## config.mk

```make
export PLATFORM = ihp-sg13g2
export DESIGN_NAME = wb_reg_file_flat
export DESIGN_NICKNAME = d
export VERILOG_FILES = /design/src/rtl/wb_reg_file_if.sv /design/src/rtl/wb_reg_file.sv /design/src/flat_wrapper.sv
export SDC_FILE = /design/constraint.sdc
export NUM_CORES = 1
export LEC_CHECK = 0
export BUFFER_PORTS_ARGS = -buffer_cell sg13g2_buf_4
export CAP_MARGIN = 10
export CELL_PAD_IN_SITES_DETAIL_PLACEMENT = 0
export CELL_PAD_IN_SITES_GLOBAL_PLACEMENT = 1
export CORE_MARGIN = 20
export CORE_UTILIZATION = 35
export CTS_CLUSTER_SIZE = 4
export DETAILED_ROUTE_END_ITERATION = 10
export PLACE_DENSITY = 0.65
export SLEW_MARGIN = 25
export SYNTH_ARGS = -nofsm -noshare
export SYNTH_HDL_FRONTEND = slang
export SYNTH_SLANG_ARGS = --single-unit
```

## constraint.sdc

```tcl
create_clock -name clk_i -period 1 [get_ports clk_i]
set_input_delay 0.2 -clock clk_i [delete_from_list [all_inputs] [get_ports clk_i]]
set_output_delay 0.2 -clock clk_i [all_outputs]
set_load 0.02 [all_outputs]
```

## src/rtl/wb_reg_file_if.sv

```systemverilog
// Bus bundle between the MEM/WB and ID pipeline stages and the register file.
// The master side drives writeback and read addresses, and the slave side returns data.
interface wb_reg_file_if #(
  parameter int DATA_W = 16,
  parameter int ADDR_W = 3
);
  logic [1:0]        WB_i;
  logic [DATA_W-1:0] FUresult_i;
  logic [DATA_W-1:0] memReadData_i;
  logic [ADDR_W-1:0] RDaddr_i;
  logic [ADDR_W-1:0] RSaddr_i;
  logic [ADDR_W-1:0] RTaddr_i;
  logic [DATA_W-1:0] RSdata_o;
  logic [DATA_W-1:0] RTdata_o;
  logic [DATA_W-1:0] WBdata_o;
  logic [DATA_W-1:0] wbCount_o;

  modport master (
    output WB_i, FUresult_i, memReadData_i, RDaddr_i, RSaddr_i, RTaddr_i,
    input  RSdata_o, RTdata_o, WBdata_o, wbCount_o
  );

  modport slave (
    input  WB_i, FUresult_i, memReadData_i, RDaddr_i, RSaddr_i, RTaddr_i,
    output RSdata_o, RTdata_o, WBdata_o, wbCount_o
  );
endinterface

```

## src/rtl/wb_reg_file.sv

```systemverilog
// Pipeline register file with a hardwired-zero r0, a writeback mux, same-cycle write-to-read
// bypass on both read ports, and a wrapping counter of register-write cycles.
module wb_reg_file #(
  parameter int DATA_W = 16,
  parameter int ADDR_W = 3
) (
  input  logic          clk_i,
  input  logic          rst_n,
  wb_reg_file_if.slave  bus
);
  localparam int NREG = 2 ** ADDR_W;

  logic [DATA_W-1:0] reg_file_reg [NREG];
  logic [DATA_W-1:0] wb_count_reg;
  logic [DATA_W-1:0] wb_count_next;
  logic [DATA_W-1:0] wb_data;
  logic              wr_en;
  logic [ADDR_W-1:0] rd_addr [2];
  logic [DATA_W-1:0] rd_data [2];

  assign wb_data       = bus.WB_i[1] ? bus.memReadData_i : bus.FUresult_i;
  assign wr_en         = bus.WB_i[0] && (bus.RDaddr_i != '0);
  assign wb_count_next = bus.WB_i[0] ? wb_count_reg + 1'b1 : wb_count_reg;

  // Entry 0 is only ever cleared, so it always holds zero.
  always_ff @(posedge clk_i or negedge rst_n) begin
    if (!rst_n) begin
      for (int i = 0; i < NREG; i++) begin
        reg_file_reg[i] <= '0;
      end
      wb_count_reg <= '0;
    end else begin
      if (wr_en) begin
        reg_file_reg[bus.RDaddr_i] <= wb_data;
      end
      wb_count_reg <= wb_count_next;
    end
  end

  assign rd_addr[0] = bus.RSaddr_i;
  assign rd_addr[1] = bus.RTaddr_i;

  // During reset the bypass is masked, so the read ports are forced to zero.
  generate
    for (genvar gi = 0; gi < 2; gi++) begin : g_read_port
      assign rd_data[gi] = (!rst_n || rd_addr[gi] == '0)          ? '0      :
                           (wr_en && rd_addr[gi] == bus.RDaddr_i) ? wb_data :
                                                                    reg_file_reg[rd_addr[gi]];
    end
  endgenerate

  assign bus.RSdata_o  = rd_data[0];
  assign bus.RTdata_o  = rd_data[1];
  assign bus.WBdata_o  = wb_data;
  assign bus.wbCount_o = wb_count_reg;
endmodule

```

## src/flat_wrapper.sv

```systemverilog
// flat-port wrapper written by rule: the top's interface ports become plain ports
module wb_reg_file_flat 
#(
  parameter int DATA_W = 16,
  parameter int ADDR_W = 3
)
  (clk_i, rst_n, bus_WB_i, bus_FUresult_i, bus_memReadData_i, bus_RDaddr_i, bus_RSaddr_i, bus_RTaddr_i, bus_RSdata_o, bus_RTdata_o, bus_WBdata_o, bus_wbCount_o);
  wb_reg_file_if #(.DATA_W(DATA_W), .ADDR_W(ADDR_W)) bus_i ();
  input  logic clk_i;
  input  logic rst_n;
  input wire logic [$bits(bus_i.WB_i)-1:0] bus_WB_i;
  input wire logic [$bits(bus_i.FUresult_i)-1:0] bus_FUresult_i;
  input wire logic [$bits(bus_i.memReadData_i)-1:0] bus_memReadData_i;
  input wire logic [$bits(bus_i.RDaddr_i)-1:0] bus_RDaddr_i;
  input wire logic [$bits(bus_i.RSaddr_i)-1:0] bus_RSaddr_i;
  input wire logic [$bits(bus_i.RTaddr_i)-1:0] bus_RTaddr_i;
  output wire logic [$bits(bus_i.RSdata_o)-1:0] bus_RSdata_o;
  output wire logic [$bits(bus_i.RTdata_o)-1:0] bus_RTdata_o;
  output wire logic [$bits(bus_i.WBdata_o)-1:0] bus_WBdata_o;
  output wire logic [$bits(bus_i.wbCount_o)-1:0] bus_wbCount_o;
  assign bus_i.WB_i = bus_WB_i;
  assign bus_i.FUresult_i = bus_FUresult_i;
  assign bus_i.memReadData_i = bus_memReadData_i;
  assign bus_i.RDaddr_i = bus_RDaddr_i;
  assign bus_i.RSaddr_i = bus_RSaddr_i;
  assign bus_i.RTaddr_i = bus_RTaddr_i;
  assign bus_RSdata_o = bus_i.RSdata_o;
  assign bus_RTdata_o = bus_i.RTdata_o;
  assign bus_WBdata_o = bus_i.WBdata_o;
  assign bus_wbCount_o = bus_i.wbCount_o;
  wb_reg_file #(.DATA_W(DATA_W), .ADDR_W(ADDR_W)) u_core (.clk_i(clk_i), .rst_n(rst_n), .bus(bus_i));
endmodule
```

-- Word level (Yosys, flattened, before mapping)
Cells that the tools add are included.
- register bits: 144
- output and inout bits: 64
- bits of input ports: 45
- $lt $le $gt $ge: 4
- multiplexer cells: 14
- reduce and logical (&&, ||, !) cells: 10
- bitwise operators: 3
- add/sub/neg operators: 1
- equality and inequality tests: 2
- operators with widths (cell ; count):
    two-way mux 16 bit ; 10
    bitwise mux 128 bit ; 1
    binary-select mux 16 bit (select 3 bit) ; 2
    demux 16 bit (select 3 bit) ; 1
    adder 16 x 1 -> 16 bit, second input constant ; 1
    >= comparator 4 bit, second input constant ; 3
    NOT 3 -> 4 bit ; 3
    == test 3 bit ; 2
    zero test 3 bit ; 2
    logical AND 1 bit ; 4
    less-than comparator 4 x 1 -> 1 bit, second input constant ; 1
    nonzero test 3 bit ; 1
    logical OR 1 bit ; 2
    zero test 1 bit ; 1

-- Logic depth before layout (Yosys ltp)
Gate-level depths: netlist (run 1).
- word-level depth: 6
- mapped depth: 7
- depth with buffers taken out: 5

-- Worst setup path before layout (run 1)
No wires, ideal clock.
- path type: in2out
- start: in bus_RTaddr_i[0]
- end: out bus_RTdata_o[10]
- arrival time: 1.030 ns
- slack: -0.230 ns
- path buffers: 3
- cell stages on the path: 7
- cells stage by stage: buf_8 nor2b_1 buf_4 buf_8 a221oi_1 a21o_1 a221oi_1
- longest elaborated chain between the ends: 6
- elaborated cells on any way between the ends: 10
- RTL lines (element ; RTL line ; text):
    from (decl) ; flat_wrapper.sv:16 ; input wire logic [$bits(bus_i.RTaddr_i)-1:0] bus_RTaddr_i;
    NOT 3 -> 4 bit (not written as such) ; wb_reg_file.sv:48 ; reg_file_reg[rd_addr[gi]];
    binary-select mux 16 bit (select 3 bit) ; wb_reg_file.sv:48 ;
    two-way mux 16 bit (not written as such) (2 in series) ; wb_reg_file.sv:48 ;
    two-way mux 16 bit ; wb_reg_file.sv:47 ; (wr_en && rd_addr[gi] == bus.RDaddr_i) ? wb_data :
    two-way mux 16 bit * ; wb_reg_file.sv:46 ; assign rd_data[gi] = (!rst_n || rd_addr[gi] == '0) ? '0 :
    to (decl) ; flat_wrapper.sv:18 ; output wire logic [$bits(bus_i.RTdata_o)-1:0] bus_RTdata_o;
Mark *: on every way between the ends. The rest lies on a longest branch, timed or not. The select of a mux whose other input is x is not followed.

-- Final worst setup path (run 1)
- start: reg u_core.reg_file_reg[0] in the netlist's numbering
- end: out bus_RSdata_o[0]
- longest elaborated chain between the ends: 5
- RTL lines (element ; RTL line ; text):
    from (decl) ; wb_reg_file.sv:13 ; logic [DATA_W-1:0] reg_file_reg [NREG];
    from (signal, indexed assignment) ; wb_reg_file.sv:34 ; reg_file_reg[bus.RDaddr_i] <= wb_data;
    binary-select mux 16 bit (select 3 bit) ; wb_reg_file.sv:48 ;
    two-way mux 16 bit (not written as such) (2 in series) ; wb_reg_file.sv:48 ;
    two-way mux 16 bit ; wb_reg_file.sv:47 ;
    two-way mux 16 bit ; wb_reg_file.sv:46 ;
    to (decl) ; flat_wrapper.sv:17 ; output wire logic [$bits(bus_i.RSdata_o)-1:0] bus_RSdata_o;
No other way between the ends. The select of a mux whose other input is x is not followed.

==> flow_summary.yaml, run 1 <==
setup_path:
  worst_setup_path_end_kind: "primary output"
  worst-r2r-setup-slack_ps: 0
  cp_data_arrival_time_ps: 1300
  timing.critical_path.slowest_cell_delay_ps: 190
  reg2reg_depth: 4
  cp.buffers_inverters: 3
  critPathSlowestCell: "sg13g2_dfrbpq_2"
  critical_register_to_register_path_startpoint: "u_core.bus.wbCount_o[1]$_DFFE_PN0P_"
  path_delay_family: "multiplexers"
  critical_path_class: "flop to primary output"
  worst_path_fanout_max: 3
  regToRegEndpoint: "u_core.bus.wbCount_o[12]$_DFFE_PN0P_"
  crit_chain: "buf_2 -> mux4_1 -> inv_2 -> mux2_1 -> a221oi_1 -> buf_4"
  cp_data_required_time_ps: 800
  worstSetupStartpointType: "flop"
sta:
  finalWorstSetupSlack_ps: -498
  timing_worst_slew_pin_value_ps: 235
  final.period_utilization_pct: 150
  rsz0062_at_grt: "true"
  setup-violations-final: 34
  timing_hold_violations_final: 0
  finalClockSkew_ps: 2.00
  period_needed_ps: 1500
  timing.max_slew.rel_slack_pct: 90.6
  clock.fmax_mhz: 668
  fanout_violations: 1
  count_of_pins_over_their_slew_limit: 0
floorplan:
  ios: 109
  num_tap_cells: 0
  std_cell_rows: 52
  die-area_um2: 58200
  initial_utilization_pct: 35.9
  die_width_um: 241
  core_region_area_um2: 39500
  floorplan.die.height_um: 241
drt:
  remaining_drc_errors: 0
  drt-vias-per-instance: 6.00
  route.vias.total: 7278
  wirelength_um: 37700
  drt_iter0_markers: 342
  avgRoutedWirePerCell_um: 31.1
  final_antenna_net_count: 0
  drt_pass1_iterations: 5
finish:
  postLayoutCoreUtil_pct: 52.8
  diodes: 0
  layout_common_cells: "211 x sg13g2_buf_1, 116 x sg13g2_nor2_1, 112 x sg13g2_buf_8"
  fillerInstances: 2189
  fin_area_um2: 20900
  area_growth_syn_to_layout_pct: 47.1
  nets: 1257
  layout_commonest_cell: "sg13g2_buf_1"
  largest_register_ff_count: 112
  drive_above_1_share_pct: 37.4
clock_network:
  worst_skew_pair.late_latency_ps: 370
  cts.reportedPaths.clkPinSlew_ps: 20
  clockRootBuffer: "sg13g2_buf_8"
  numCtsBuffers: 49
  cts.sink_count: 128
  tritoncts: "done"
  cts_buffer_depth: 3
  hold_buffer_count_at_cts: 0
  htree_num_levels: 5
placed_design:
  port_buffers: 108
  globalplace.congestion: 0.522
  place_hpwl_um: 29900
  post_detailed_placement_cell_area_um2: 18500
  place_ws_ps: -431
power:
  power_density_over_cell_area_nw_per_um2: 947
  ir_drop_mv: 22.9
  total_power_mw: 19.8
  power.static_leakage_nw: 1370
run_status:
  failed_checks: "max-fanout violations, negative setup slack"
  run_status: "finished with violations"
synthesis:
  postSynthAreaPerCell_um2: 18.1
  postSynthNetCount: 828
  synth_seq_area_share_pct: 44.2
  synth.ff_latch_count: 128
  synth_top_flop_cell: "sg13g2_dfrbpq_1"
  yosysUniqueCellTypes: 32
  ys_warn_count: 1
  postSynthCellCount: 783
  synthesis.area_um2: 14200
global_route:
  globalRouteOverflowTotal: 0
  grt.total_usage_pct: 8.63
  grt_antenna_before_repair: 0
  grt_max_degree: 17
  global_route_wire_length_before_repair_um: 56900
  first_global_vias: 7795
hold_path:
  hold_path.class: "input pin to asynchronous set/reset pin"
run:
  drv.max_cap_violation_count: 0
==> metrics by stage <==
| step | cells | setup TNS (ps) | hold slack (ps) |
|---|---|---|---|
| 2_1_floorplan | 783 | -6240 | 272 |
| 3_3_place_gp | 1141 | -18380 | 274 |
| 3_5_place_dp | 1143 | -27590 | 278 |
| 4_1_cts | 1197 | -14630 | 97.2 |
| 5_1_grt | 1212 | -16950 | 101 |
| 6_report | 1212 | -13490 | 116 |
==> worst max path at each step <==
| stage | start | end | slack (ps) | depth (start not counted) |
|---|---|---|---|---|
| floorplan | bus_RDaddr_i[2] | bus_RTdata_o[10] | -220 | 6 |
| detailed placement | bus_RDaddr_i[0] | bus_RTdata_o[5] | -430 | 8 |
| finish | u_core.reg_file_reg[0]$_DFFE_PN0P_ | bus_RSdata_o[0] | -500 | 6 |
| global route | u_core.reg_file_reg[0]$_DFFE_PN0P_ | bus_RSdata_o[0] | -610 | 6 |
| CTS | u_core.reg_file_reg[79]$_DFFE_PN0P_ | bus_RTdata_o[15] | -550 | 5 |
| global placement | bus_RDaddr_i[0] | bus_RTdata_o[10] | -410 | 8 |
==> cell usage after synthesis (3+ instances only) <==
master,number,area share [%]
sg13g2_nand4_1,8,0.61
sg13g2_dfrbpq_1,128,44
sg13g2_buf_16,4,1.3
sg13g2_a21o_1,17,1.5
sg13g2_buf_2,34,2.2
sg13g2_a22oi_1,17,1.3
sg13g2_nor2_1,117,6.0
sg13g2_a21oi_2,18,1.8
sg13g2_mux2_1,49,6.3
sg13g2_nand2b_1,9,0.58
sg13g2_a221oi_1,47,4.8
sg13g2_nand2_1,40,2.0
sg13g2_buf_1,10,0.51
sg13g2_inv_1,49,1.9
sg13g2_mux4_1,32,8.6
sg13g2_nor2_2,5,0.38
sg13g2_nand3_1,6,0.38
sg13g2_xnor2_1,12,1.2
sg13g2_nor4_2,3,0.46
sg13g2_a21oi_1,80,5.1
sg13g2_nor3_1,4,0.26
sg13g2_buf_4,9,0.92
sg13g2_xor2_1,8,0.82
sg13g2_buf_8,17,2.8
sg13g2_nor2b_1,18,1.2
sg13g2_o21ai_1,34,2.2
==> power by group <==
group | internal, mW | switching (mW)
logic | 2.30 | 1.84
registers | 8.36 | 0.513
clock network | 4.76 | 1.99
==> metal layers <==
layer   global-route usage [%]  wire length (um)  vias to the layer above
Metal1                       -                 -                     3796
Metal2                    19.8             19000                     3409
Metal3                    15.1             18200                       73
Metal4                   0.113               518                        0
Metal5                       0                 0                        -
==> cell families (layout without fill, tap and decap cells) <==
kind of cell           count (synthesis)  count (layout)  synth area share, %
AO/OA/AOI/OAI                        213             213                 16.8
flip-flops                           128             128                 44.2
buffers and inverters                123             552                 9.59
multiplexers                          81              81                 14.9
XOR/XNOR                              20              20                 2.05
AND/OR/NAND/NOR                      218             218                 12.5
==> layout make-up <==
type	count	area [um^2]	share of cell area [%]
Sequential cell	128	6410	30.7
Multi-Input combinational cell	532	6600	31.7
Clock buffer	51	1520	7.28
Inverter	49	356	1.70
Timing Repair Buffer	452	5970	28.6
==> timing repair <==
action | CTS | global route
setup buffers | 5 | 21
setup endpoints to repair | 59 | 56
pin swaps | 42 | 29
gates resized for setup | 107 | 73
cloned | 0 | 0
hold endpoints to repair | 0 | 0
Note: power is estimated with default switching activity, not from simulation.
==> run 2: changes to the inputs <==
RECOVER_POWER = 25   (was not set)
==> flow_summary.yaml, run 2 (synthesis results as in run 1) <==
run_status:
  run_status: "finished with violations"
  failed_checks: "max-fanout violations, negative setup slack"
global_route:
  grt.total_usage_pct: 8.63
  globalRouteOverflowTotal: 0
  globalRoutemetal4Util_pct: 0.113
  grt_antenna_before_repair: 0
  global_route_wire_length_before_repair_um: 56900
  first_global_vias: 7795
  routing_usage_on_metal3_pct: 15.1
  grt_max_degree: 17
  metal2_track_demand_over_resource_pct: 19.8
  grt_most_used_layer: "Metal2"
sta:
  clock.fmax_mhz: 668
  totalNegativeSetupSlack_ps: -13480
  timing_hold_violations_final: 0
  timing.hold.ws_ps: 136
  timing_worst_slew_pin_value_ps: 244
  fanout_violations: 1
  period_needed_ps: 1500
  finalClockSkew_ps: 2.01
  setup-violations-final: 34
  count_of_pins_over_their_slew_limit: 0
  timing.max_slew.rel_slack_pct: 90.3
  finalWorstSetupSlack_ps: -497
  rsz0062_at_grt: "true"
  final.period_utilization_pct: 150
setup_path:
  reg2reg_depth: 4
  critical_path_class: "flop to primary output"
  worst-r2r-setup-slack_ps: 0
  cp.buffers_inverters: 3
  path_delay_family: "multiplexers"
  crit_chain: "buf_1 -> mux4_1 -> inv_2 -> mux2_1 -> a221oi_1 -> buf_4"
  worst_setup_path_end_kind: "primary output"
  worstSetupStartpointType: "flop"
  worst_path_fanout_max: 3
  critPathSlowestCell: "sg13g2_dfrbpq_2"
  cp_data_required_time_ps: 800
  regToRegEndpoint: "u_core.bus.wbCount_o[12]$_DFFE_PN0P_"
  critical_register_to_register_path_startpoint: "u_core.bus.wbCount_o[1]$_DFFE_PN0P_"
  timing.critical_path.slowest_cell_delay_ps: 190
  cp_data_arrival_time_ps: 1300
floorplan:
  floorplan.die.height_um: 241
  initial_utilization_pct: 35.9
  die-area_um2: 58200
  std_cell_rows: 52
  ios: 109
  die_width_um: 241
  num_tap_cells: 0
  core_region_area_um2: 39500
drt:
  wirelength_um: 37700
  drt-vias-per-instance: 5.99
  route.vias.total: 7259
  drt_pass1_iterations: 5
  avgRoutedWirePerCell_um: 31.1
  final_antenna_net_count: 0
  remaining_drc_errors: 0
  drt_iter0_markers: 350
finish:
  largest_register_ff_count: 112
  postLayoutCoreUtil_pct: 52.7
  post_layout_nonfiller_instances: 1212
  layout_commonest_cell: "sg13g2_buf_1"
  fin_area_um2: 20800
  area_growth_syn_to_layout_pct: 46.9
  drive_above_1_share_pct: 36.8
  diodes: 0
  nets: 1257
  layout_common_cells: "218 x sg13g2_buf_1, 116 x sg13g2_nor2_1, 112 x sg13g2_buf_8"
hold_path:
  worstHoldStart: "bus_WB_i[0]"
  hold_path.class: "input pin to flop"
  hold-path-endpoint: "u_core.bus.wbCount_o[0]$_DFFE_PN0P_"
  min_delay_path_depth: 3
clock_network:
  tritoncts: "done"
  cts_buffer_depth: 3
  cts.sink_count: 128
  clockRootBuffer: "sg13g2_buf_8"
  worst_skew_pair.late_latency_ps: 370
  numCtsBuffers: 49
  htree_num_levels: 5
  cts.reportedPaths.clkPinSlew_ps: 20
placed_design:
  post_detailed_placement_cell_area_um2: 18500
  place_ws_ps: -431
  port_buffers: 108
  place_hpwl_um: 29900
  placed_cells_incl_taps: 1143
  globalplace.congestion: 0.522
power:
  combinationalPowerShare_pct: 20.9
  share_clk_of_total_power_pct: 34.2
  power.static_leakage_nw: 1370
  switchingPower_mw: 4.34
  p_sw_share_pct: 22.0
  total_power_mw: 19.8
  ir_drop_mv: 22.9
  power_density_over_cell_area_nw_per_um2: 948
  seqPwrFrac_pct: 44.9
  cell_internal_pwr_mw: 15.4
run:
  drv.max_cap_violation_count: 0
==> run 2: cell types whose count changed in the layout (fill, tap and decap cells not counted) <==
cell / change
sg13g2_buf_4: -2
sg13g2_buf_1: +7
sg13g2_buf_2: -5
==> run 2: worst register-to-register path, delay by kind of cell (launching register included) <==
| family | cells | stage delay (ps) |
|---|---|---|
| and+or+nand+nor | 3 | 550 |
| DFF | 1 | 190 |
| xor gates and xnor gates | 1 | 130 |
==> run 2: how the worst max path moves through the flow <==
stage                                   startpoint               end  slack [ps]  depth (start not counted)
6_report       u_core.reg_file_reg[95]$_DFFE_PN0P_  bus_RSdata_o[15]        -500                          6
5_1_grt         u_core.reg_file_reg[0]$_DFFE_PN0P_   bus_RSdata_o[0]        -610                          6
4_1_cts        u_core.reg_file_reg[79]$_DFFE_PN0P_  bus_RTdata_o[15]        -550                          5
3_5_place_dp                       bus_RDaddr_i[0]   bus_RTdata_o[5]        -430                          8
3_3_place_gp                       bus_RDaddr_i[0]  bus_RTdata_o[10]        -410                          8
2_1_floorplan                      bus_RDaddr_i[2]  bus_RTdata_o[10]        -220                          6
==> run 2: metal layers <==
layer	up-vias	routed length [um]
Metal5	-	9
Metal4	2	608
Metal3	81	18200
Metal2	3383	18800
Metal1	3793	-
==> run 2: cell type report <==
class,instances,area [um^2]
Fill cell,2195,18700
Multi-Input combinational cell,532,6600
Sequential cell,128,6410
Timing Repair Buffer,452,5950
Clock buffer,51,1520
Inverter,49,356
==> run 2: timing repair <==
item | in CTS | in global routing
hold buffers | 0 | 0
endpoints found under the hold margin | 0 | 0
setup buffers | 5 | 21
gates resized for setup | 107 | 73
gates cloned | 0 | 0
pin swaps | 42 | 29
setup endpoints to repair | 59 | 56
==> run 2: power groups by stage <==
stage / registers [mW] / logic (mW) / clock network (mW)
6_report: 8.87 / 4.13 / 6.75
5_1_grt: 8.96 / 4.52 / 7.04
4_1_cts: 8.80 / 3.93 / 6.77
3_5_place_dp: 8.74 / 3.80 / 0
3_3_place_gp: 8.72 / 3.75 / 0
2_1_floorplan: 8.70 / 1.95 / 0
==> run 3: changes to the inputs <==
CORE_MARGIN = 17   (was 20)
==> flow_summary.yaml, run 3 (synthesis results as in run 1) <==
run_status:
  run_status: "finished with violations"
  failed_checks: "max-fanout violations, negative setup slack"
power:
  power.static_leakage_nw: 1370
  share_clk_of_total_power_pct: 34.2
  power_density_over_cell_area_nw_per_um2: 962
  total_power_mw: 19.7
  combinationalPowerShare_pct: 20.9
  p_sw_share_pct: 22.1
  switchingPower_mw: 4.36
  seqPwrFrac_pct: 44.9
  ir_drop_mv: 14.5
  cell_internal_pwr_mw: 15.3
sta:
  fanout_violations: 1
  period_needed_ps: 1510
  finalClockSkew_ps: 4.01
  setup-violations-final: 32
  timing.hold.ws_ps: 143
  rsz0062_at_grt: "true"
  timing_worst_slew_pin_value_ps: 256
  clock.fmax_mhz: 663
  finalWorstSetupSlack_ps: -509
  timing_hold_violations_final: 0
  totalNegativeSetupSlack_ps: -13680
  count_of_pins_over_their_slew_limit: 0
  timing.max_slew.rel_slack_pct: 89.8
  final.period_utilization_pct: 151
finish:
  layout_common_cells: "228 x sg13g2_buf_1, 122 x sg13g2_buf_4, 115 x sg13g2_nor2_1"
  diodes: 0
  area_growth_syn_to_layout_pct: 44.4
  layout_commonest_cell: "sg13g2_buf_1"
  drive_above_1_share_pct: 35.4
  largest_register_ff_count: 112
  nets: 1258
run:
  drv.max_cap_violation_count: 0
setup_path:
  cp_data_arrival_time_ps: 1310
  critPathSlowestCell: "sg13g2_dfrbpq_2"
  critical_register_to_register_path_startpoint: "u_core.bus.wbCount_o[0]$_DFFE_PN0P_"
  cp_data_required_time_ps: 800
  critical_path_class: "flop to primary output"
  regToRegEndpoint: "u_core.bus.wbCount_o[9]$_DFFE_PN0P_"
  worst-r2r-setup-slack_ps: 0
  path_delay_family: "buffers and inverters"
  cp.buffers_inverters: 3
  worst_path_fanout_max: 2
  reg2reg_depth: 4
  crit_chain: "buf_1 -> mux4_1 -> inv_2 -> a21o_1 -> a221oi_1 -> buf_4"
  worstSetupStartpointType: "flop"
  timing.critical_path.slowest_cell_delay_ps: 190
  worst_setup_path_end_kind: "primary output"
floorplan:
  num_tap_cells: 0
  die_width_um: 235
  floorplan.die.height_um: 235
  die-area_um2: 55400
  initial_utilization_pct: 36.0
  ios: 109
  core_region_area_um2: 39400
  std_cell_rows: 52
placed_design:
  place_hpwl_um: 29100
  port_buffers: 108
  place_ws_ps: -500
  globalplace.congestion: 0.497
drt:
  final_antenna_net_count: 0
  wirelength_um: 36900
  drt_pass1_iterations: 4
  drt_iter0_markers: 343
  remaining_drc_errors: 0
  route.vias.total: 7265
  avgRoutedWirePerCell_um: 30.5
  drt-vias-per-instance: 5.99
hold_path:
  min_delay_path_depth: 3
  hold-path-endpoint: "u_core.bus.wbCount_o[0]$_DFFE_PN0P_"
  worstHoldStart: "bus_WB_i[0]"
  hold_path.class: "input pin to flop"
clock_network:
  numCtsBuffers: 49
  clockRootBuffer: "sg13g2_buf_8"
  cts.reportedPaths.clkPinSlew_ps: 30
  worst_skew_pair.late_latency_ps: 370
  tritoncts: "done"
  hold_buffer_count_at_cts: 0
  cts.sink_count: 128
  cts_buffer_depth: 3
  htree_num_levels: 5
global_route:
  global_route_wire_length_before_repair_um: 56200
  globalRouteOverflowTotal: 0
  grt_antenna_before_repair: 0
  first_global_vias: 7797
  grt_max_degree: 17
  grt.total_usage_pct: 8.94
[run 3: changes by cell type in the layout (fill, tap and decap cells not counted), moves of 7 or more]
cell | previous run | this run
sg13g2_buf_1 | 218 | 228
sg13g2_buf_16 | 30 | 23
sg13g2_buf_4 | 108 | 122
sg13g2_buf_8 | 112 | 101
[run 3: worst reg2reg max path: cells and delay by family (launching register included)]
| kind | cells | stage delay (ps) |
|---|---|---|
| xor+xnor | 1 | 120 |
| flops | 1 | 210 |
| simple gates | 3 | 560 |
[run 3: what timing repair did]
action / CTS / global route
setup buffers: 16 / 17
endpoints found under the setup margin: 56 / 63
gates resized for setup: 86 / 73
pin swaps: 31 / 32
[run 3: power by group through the flow]
stage | Combinational, mW | Clock (mW) | Sequential (mW)
3_3_place_gp | 3.71 | 0 | 8.72
5_1_grt | 4.49 | 7.03 | 8.93
6_report | 4.13 | 6.74 | 8.84
2_1_floorplan | 1.95 | 0 | 8.70
4_1_cts | 3.91 | 6.76 | 8.78
3_5_place_dp | 3.77 | 0 | 8.73
[run 3: routing by layer]
layer / GRT usage, % / vias up / part of all wire, % / wire length, um
Metal1: - / 3796 / - / -
Metal2: 21.0 / 3379 / 51 / 18900
Metal3: 15.3 / 86 / 47 / 17500
Metal4: 0.0314 / 4 / 1.4 / 525
Metal5: 0 / - / 0.014 / 5
[run 3: layout make-up]
class,instances,area [um^2]
timing repair buffer,453,5600
multi-input combinational,532,6620
fill,2228,19000
sequential,128,6400
clock buffer,50,1510
inverter,49,352
[run 3: worst max-delay path by stage]
stage | cells after the start | slack (ps) | to | from
2_1_floorplan | 6 | -220 | bus_RTdata_o[10] | bus_RDaddr_i[2]
3_3_place_gp | 9 | -480 | bus_RSdata_o[5] | bus_RSaddr_i[0]
3_5_place_dp | 8 | -500 | bus_RTdata_o[5] | bus_RTaddr_i[0]
4_1_cts | 5 | -530 | bus_RTdata_o[15] | u_core.reg_file_reg[79]$_DFFE_PN0P_
5_1_grt | 5 | -580 | bus_RTdata_o[15] | u_core.reg_file_reg[79]$_DFFE_PN0P_
6_report | 6 | -510 | bus_RTdata_o[12] | u_core.reg_file_reg[12]$_DFFE_PN0P_
[run 3: through the flow]
stage          std cells  util (%)  area [um^2]
6_report            1212      51.9        20500
5_1_grt             1212      51.9        20500
4_1_cts             1197      50.7        20000
3_5_place_dp        1132      46.0        18100
3_3_place_gp        1132      46.0        18100
2_1_floorplan        783         -        14400
